[src/rtl/scram_pkg.sv]
// Shared constants, FSM encoding and 8-step LFSR advance for the 8-bit
// PCIe Gen1/Gen2 scrambler and descrambler (x^16+x^5+x^4+x^3+1, Galois form).
package scram_pkg;

  localparam logic [15:0] LFSR_INIT = 16'hFFFF;
  localparam logic [7:0]  COM_SYM   = 8'hBC;
  localparam logic [7:0]  SKP_SYM   = 8'h1C;
  // Bits toggled by the feedback bit after the shift: 0 (wrap), 3, 4, 5.
  localparam logic [15:0] TAP_MASK  = 16'h0039;

  typedef enum logic {
    HUNT   = 1'b0,
    LOCKED = 1'b1
  } scram_state_t;

  function automatic logic [15:0] lfsr_adv8(input logic [15:0] cur);
    logic [15:0] l;
    logic        fb;
    l = cur;
    for (int unsigned i = 0; i < 8; i++) begin
      fb = l[15];
      l  = {l[14:0], 1'b0} ^ (fb ? TAP_MASK : 16'h0000);
    end
    return l;
  endfunction

endpackage

[src/rtl/scram_lfsr16.sv]
// 16-bit scrambler LFSR: synchronous seed load, enable-gated 8-step advance,
// and the bit-reversed upper byte presented as the per-symbol key.
module scram_lfsr16
  import scram_pkg::*;
#(
  parameter logic [15:0] SEED = LFSR_INIT
) (
  input  logic       clk,
  input  logic       rstb,
  input  logic       load,
  input  logic       adv,
  output logic [7:0] key
);

  logic [15:0] lfsr;

  always_ff @(posedge clk) begin
    if (rstb) begin
      lfsr <= SEED;
    end else if (load) begin
      lfsr <= SEED;
    end else if (adv) begin
      lfsr <= lfsr_adv8(lfsr);
    end
  end

  always_comb begin
    key = '0;
    for (int unsigned i = 0; i < 8; i++) begin
      key[i] = lfsr[15 - i];
    end
  end

endmodule

[src/rtl/descrambler_8bits.sv]
// Receive-side descrambler: one decoded symbol per valid cycle, COM resync,
// SKP hold, lock tracking; one-cycle registered latency.
module descrambler_8bits
  import scram_pkg::*;
(
  input  logic       clk,
  input  logic       rstb,
  input  logic       valid_in,
  input  logic [7:0] data_in,
  input  logic       k_in,
  input  logic       rx_err,
  input  logic       disab_scram,
  output logic       valid_out,
  output logic [7:0] data_out,
  output logic       k_out,
  output logic       locked
);

  scram_state_t state, state_next;
  logic [7:0]   key;
  logic [7:0]   data_next;
  logic         lfsr_load;
  logic         lfsr_adv;

  scram_lfsr16 #(.SEED(LFSR_INIT)) u_lfsr (
    .clk  (clk),
    .rstb (rstb),
    .load (lfsr_load),
    .adv  (lfsr_adv),
    .key  (key)
  );

  // Symbol classification; the first matching rule wins, with rx_err first.
  always_comb begin
    state_next = state;
    data_next  = data_in;
    lfsr_load  = 1'b0;
    lfsr_adv   = 1'b0;
    if (valid_in) begin
      if (rx_err) begin
        lfsr_load  = 1'b1;
        state_next = HUNT;
      end else if (k_in && data_in == COM_SYM) begin
        lfsr_load  = 1'b1;
        state_next = LOCKED;
      end else if (k_in && data_in == SKP_SYM) begin
        lfsr_adv = 1'b0;
      end else if (k_in) begin
        lfsr_adv = (state == LOCKED);
      end else begin
        lfsr_adv = (state == LOCKED);
        if (state == LOCKED && !disab_scram) begin
          data_next = data_in ^ key;
        end
      end
    end
  end

  always_ff @(posedge clk) begin
    if (rstb) begin
      state     <= HUNT;
      valid_out <= 1'b0;
      data_out  <= '0;
      k_out     <= 1'b0;
    end else begin
      valid_out <= valid_in;
      if (valid_in) begin
        state    <= state_next;
        data_out <= data_next;
        k_out    <= k_in;
      end
    end
  end

  assign locked = (state == LOCKED);

endmodule

[config.mk]
export PLATFORM = ihp-sg13g2
export DESIGN_NAME = descrambler_8bits
export DESIGN_NICKNAME = d
export VERILOG_FILES = /design/src/rtl/scram_pkg.sv /design/src/rtl/scram_lfsr16.sv /design/src/rtl/descrambler_8bits.sv
export SDC_FILE = /design/constraint.sdc
export NUM_CORES = 1
export LEC_CHECK = 0
export ABC_AREA = 1
export BUFFER_PORTS_ARGS = -buffer_cell sg13g2_buf_2
export CAP_MARGIN = 20
export CORE_UTILIZATION = 45
export CTS_CLUSTER_DIAMETER = 100
export CTS_CLUSTER_SIZE = 4
export DETAILED_ROUTE_END_ITERATION = 7
export PLACE_DENSITY_LB_ADDON = 0.2
export SYNTH_ARGS = -nofsm -noshare
export SYNTH_HDL_FRONTEND = slang
export SYNTH_SLANG_ARGS = --single-unit
[constraint.sdc]
create_clock -name clk -period 0.9 [get_ports clk]
set_input_delay 0.225 -clock clk [delete_from_list [all_inputs] [get_ports clk]]
set_output_delay 0.225 -clock clk [all_outputs]
set_load 0.01 [all_outputs]
==> summary.txt <==
Status
  • Status: complete, no violations

Clock tree
  • TritonCTS Buffers: 5
  • CTS tree: built
  • CTS Root Cell: buf_4
  • Htree depth: 2
  • Clock-pin slew on the worst setup and hold paths: 0.05 ns
  • Clock latency at the later pin of the worst-skew pair: between 0.15 and 0.2 ns
  • CTS sink cnt: 27
  • Cts hold-fix bufs: 0
  • Deepest clock path buffer count: 2

Synthesis
  • Synthesized area: 2840 sq um
  • Most common cell in the netlist: nand3_1
  • Post-Synthesis Cells: about 180
  • Synth Warn #: 1
  • Most used DFF post-synth: dfrbpq_1
  • Most frequent cells after synthesis: 42 x nand3_1, 27 x dfrbpq_1, 17 x xnor2_1
  • Part of the Yosys area used for sequential elements: 0.465
  • Top-area cell type share of the netlist area: 0.465
  • Synth top area cells: dfrbpq_1 46%, nand3_1 13%, xnor2_1 8.7%, xor2_1 6.1%, nand2_2 5.7%
  • Synth Register Bits: 27
  • Cell variety after synth: 21
  • Cell accounting for the most synthesized area: dfrbpq_1
  • Average size of a mapped cell: 16.3 sq um

Die
  • Tapcells: 0
  • Initial core utilization: 0.475
  • DIE AREA: 13,100 sq um
  • Chip height: 115 um
  • Die width: 115 um
  • Core Rows: 20
  • Number of I/O pins: 25
  • Core Area: 5990 sq um

Global routing
  • Metal2 usage: 0.134
  • First-pass GRT wire length: 7690 um
  • Metal3 Usage GRT: 0.0833
  • Metal4 Use GR: 0
  • Total global-route track usage: 0.0528
  • Global route total overflow: 0
  • Initial antenna violation count: 0
  • Largest net degree at the start of global routing: 9
  • GRT busiest layer: Metal2
  • Number of global-route vias before repair: 1,379

Finish
  • Post-Layout Cell Count: 261
  • P&R area growth vs syn: 27.6%
  • Share of layout cells above drive strength 1: 0.280
  • Cell area after layout: about 3600 sq um
  • ANT cells: 0
  • Post-layout net count: ~280

Worst hold path
  • Hold Path Class: in2reg
  • Hold depth: 2

Timing
  • TNS Setup: 0 ns
  • Slew Viols, Final: 0
  • Crit path time final: 0.863 ns
  • Max-slew headroom: 0.936
  • RSZ-0062 raised after global routing: true
  • Max Clk Rate: 1160 MHz
  • Skew final: 0.00148 ns
  • Final Setup Violations: 0
  • Max-fanout violation count: 0
  • Endpoints failing hold: 0
  • Worst Max-Slew Pin Slew: between 0.15 and 0.2 ns
  • Ratio of final minimum period to clock period: 0.959

Routing
  • Vias per cell: 4.89
  • Final ANT Viol Nets: 0
  • Wire per inst: 18.2 um
  • DRT Pass-1 Iters: 4
  • Drt drc: 0
  • WL Metal3: 2080 um
  • Vias: 1,275
  • Final Routed Wirelength: 4740 um
  • Metal2 wire length: 2640 um
  • Initial DRC count: 74
  • DR WL Metal4: 23 um

Power and ir drop
  • VDD IR max: 2870 uV
  • Clock share of power: 0.201
  • Register share of total power: 0.693
  • P_leak: 166 nW
  • P_sw: approximately 0.40 mW
  • PwrDens: approximately 630 nW/um^2
  • Sw Ratio: 0.176
  • Comb power frac: 0.106
  • Int Power: around 1.9 mW

Setup path
  • Setup CP Type: in2reg
  • Crit end category: flop
  • CP max-delay cell: nand3_1
  • Crit path cell chain: buf_2, inv_8, nand3_1, nor3_2, nor2b_2, buf_2, buf_8, nand3_1, nand3_1
  • CP Max Fanout: 8
  • Crit path largest cell delay: 0.13 ns
  • CP required: 0.97 ns
  • Setup crit start kind: input pin
  • Most frequent CP cell: nand3_1
  • Worst Path Arrival: a little over 0.9 ns
  • R2R depth: 5

Place
  • Dpl cell area: 3510 sq um
  • Hpwl dp: between 3000 and 4000 um
  • GPL Wtd Cong: 0.436
  • # port buffers: 24
  • Dpl cells: approximately 250

Job
  • Max cap viols: 0
[cell families after synthesis]
kind of cell	share of synthesized area
xor+xnor	0.148
other cells	0.00255
flops	0.465
compound gates	0.0689
buf+inv	0.0568
simple gates	0.259
[worst max-delay path, delay by kind of cell]
| kind | cells | cell delay, ns |
|---|---|---|
| buffers and inverters | 4 | 0.28 |
| and+or+nand+nor | 5 | 0.43 |
[through the flow]
| stage | total power, mW | worst slack (ns) | hold WS, ns | util |
|---|---|---|---|---|
| detailed placement | 1.85 | -0.132 | 0.303 | 0.587 |
| floorplan | 1.74 | -0.0270 | 0.281 | - |
| global placement | 1.84 | -0.128 | 0.306 | 0.587 |
| finish | 2.29 | 0.0369 | 0.174 | 0.606 |
| CTS | 2.31 | 0.00991 | 0.163 | 0.602 |
| global route | 2.39 | -0.0316 | 0.165 | 0.606 |
[power groups by stage]
stage          combinational (mW)  sequential, mW  clock [mW]
3_3_place_gp                0.238            1.61           0
4_1_cts                     0.242            1.59       0.482
5_1_grt                     0.273            1.59       0.525
6_report                    0.244            1.59       0.462
2_1_floorplan               0.125            1.61           0
3_5_place_dp                0.239            1.61           0
[final cells by class]
class	instances	area, sq um
clock inverters	1	5.44
fillers	338	2360
inverters	12	81.6
repair buffers	61	575
flip-flops and latches	27	1330
tie cells	27	196
clock buffers	5	72.6
multi-input cells	128	1370
[flip-flops by register name, summed over array words and instances, names as in the netlist]
| signal | flops |
|---|---|
| valid_out | 1 |
| data_out | 8 |
| k_out | 1 |
| locked | 1 |
| u_lfsr.lfsr | 16 |
[routing by layer]
layer	share of wire	vias up
Metal1	-	751
Metal2	0.56	520
Metal3	0.44	4
Metal4	0.0048	0
Metal5	0	-
[cells in the final DEF, fill, tap and decap left out]
cell      synthesis  final
buf_2             2     26
a21oi_1          10     10
inv_2             2      2
tiehi             1     27
xor2_1           12     12
nand2_2          15     20
buf_8             2      3
buf_1             3     27
xnor2_1          17     17
nand3_1          42     42
inv_1             9     10
o21ai_1          10     10
nor3_2            2      2
dfrbpq_1         27     24
buf_4             0     10
nand2_1          11      6
nor2b_2           1      1
a21oi_2           1      1
inv_8             0      1
dfrbpq_2          0      3
nor3_1            1      1
nor2_2            4      4
nor2_1            2      2
[final timing paths]
| check | start | end | slack [ns] |
|---|---|---|---|
| worst max-delay path | data_in[6] | u_lfsr.lfsr[8] | 0.04 |
| worst min-delay path | rstb | valid_out | 0.17 |
| worst max register to register | locked | data_out[3] | 0.05 |
| worst min register to register | u_lfsr.lfsr[7] | u_lfsr.lfsr[7] | 0.32 |
[repair_timing]
action	CTS	global route
pin swaps	0	9
setup endpoints to repair	6	24
cloned	0	0
resized for setup	0	8
setup buffers	2	0
No activity file was read; power rests on OpenSTA's default activity.
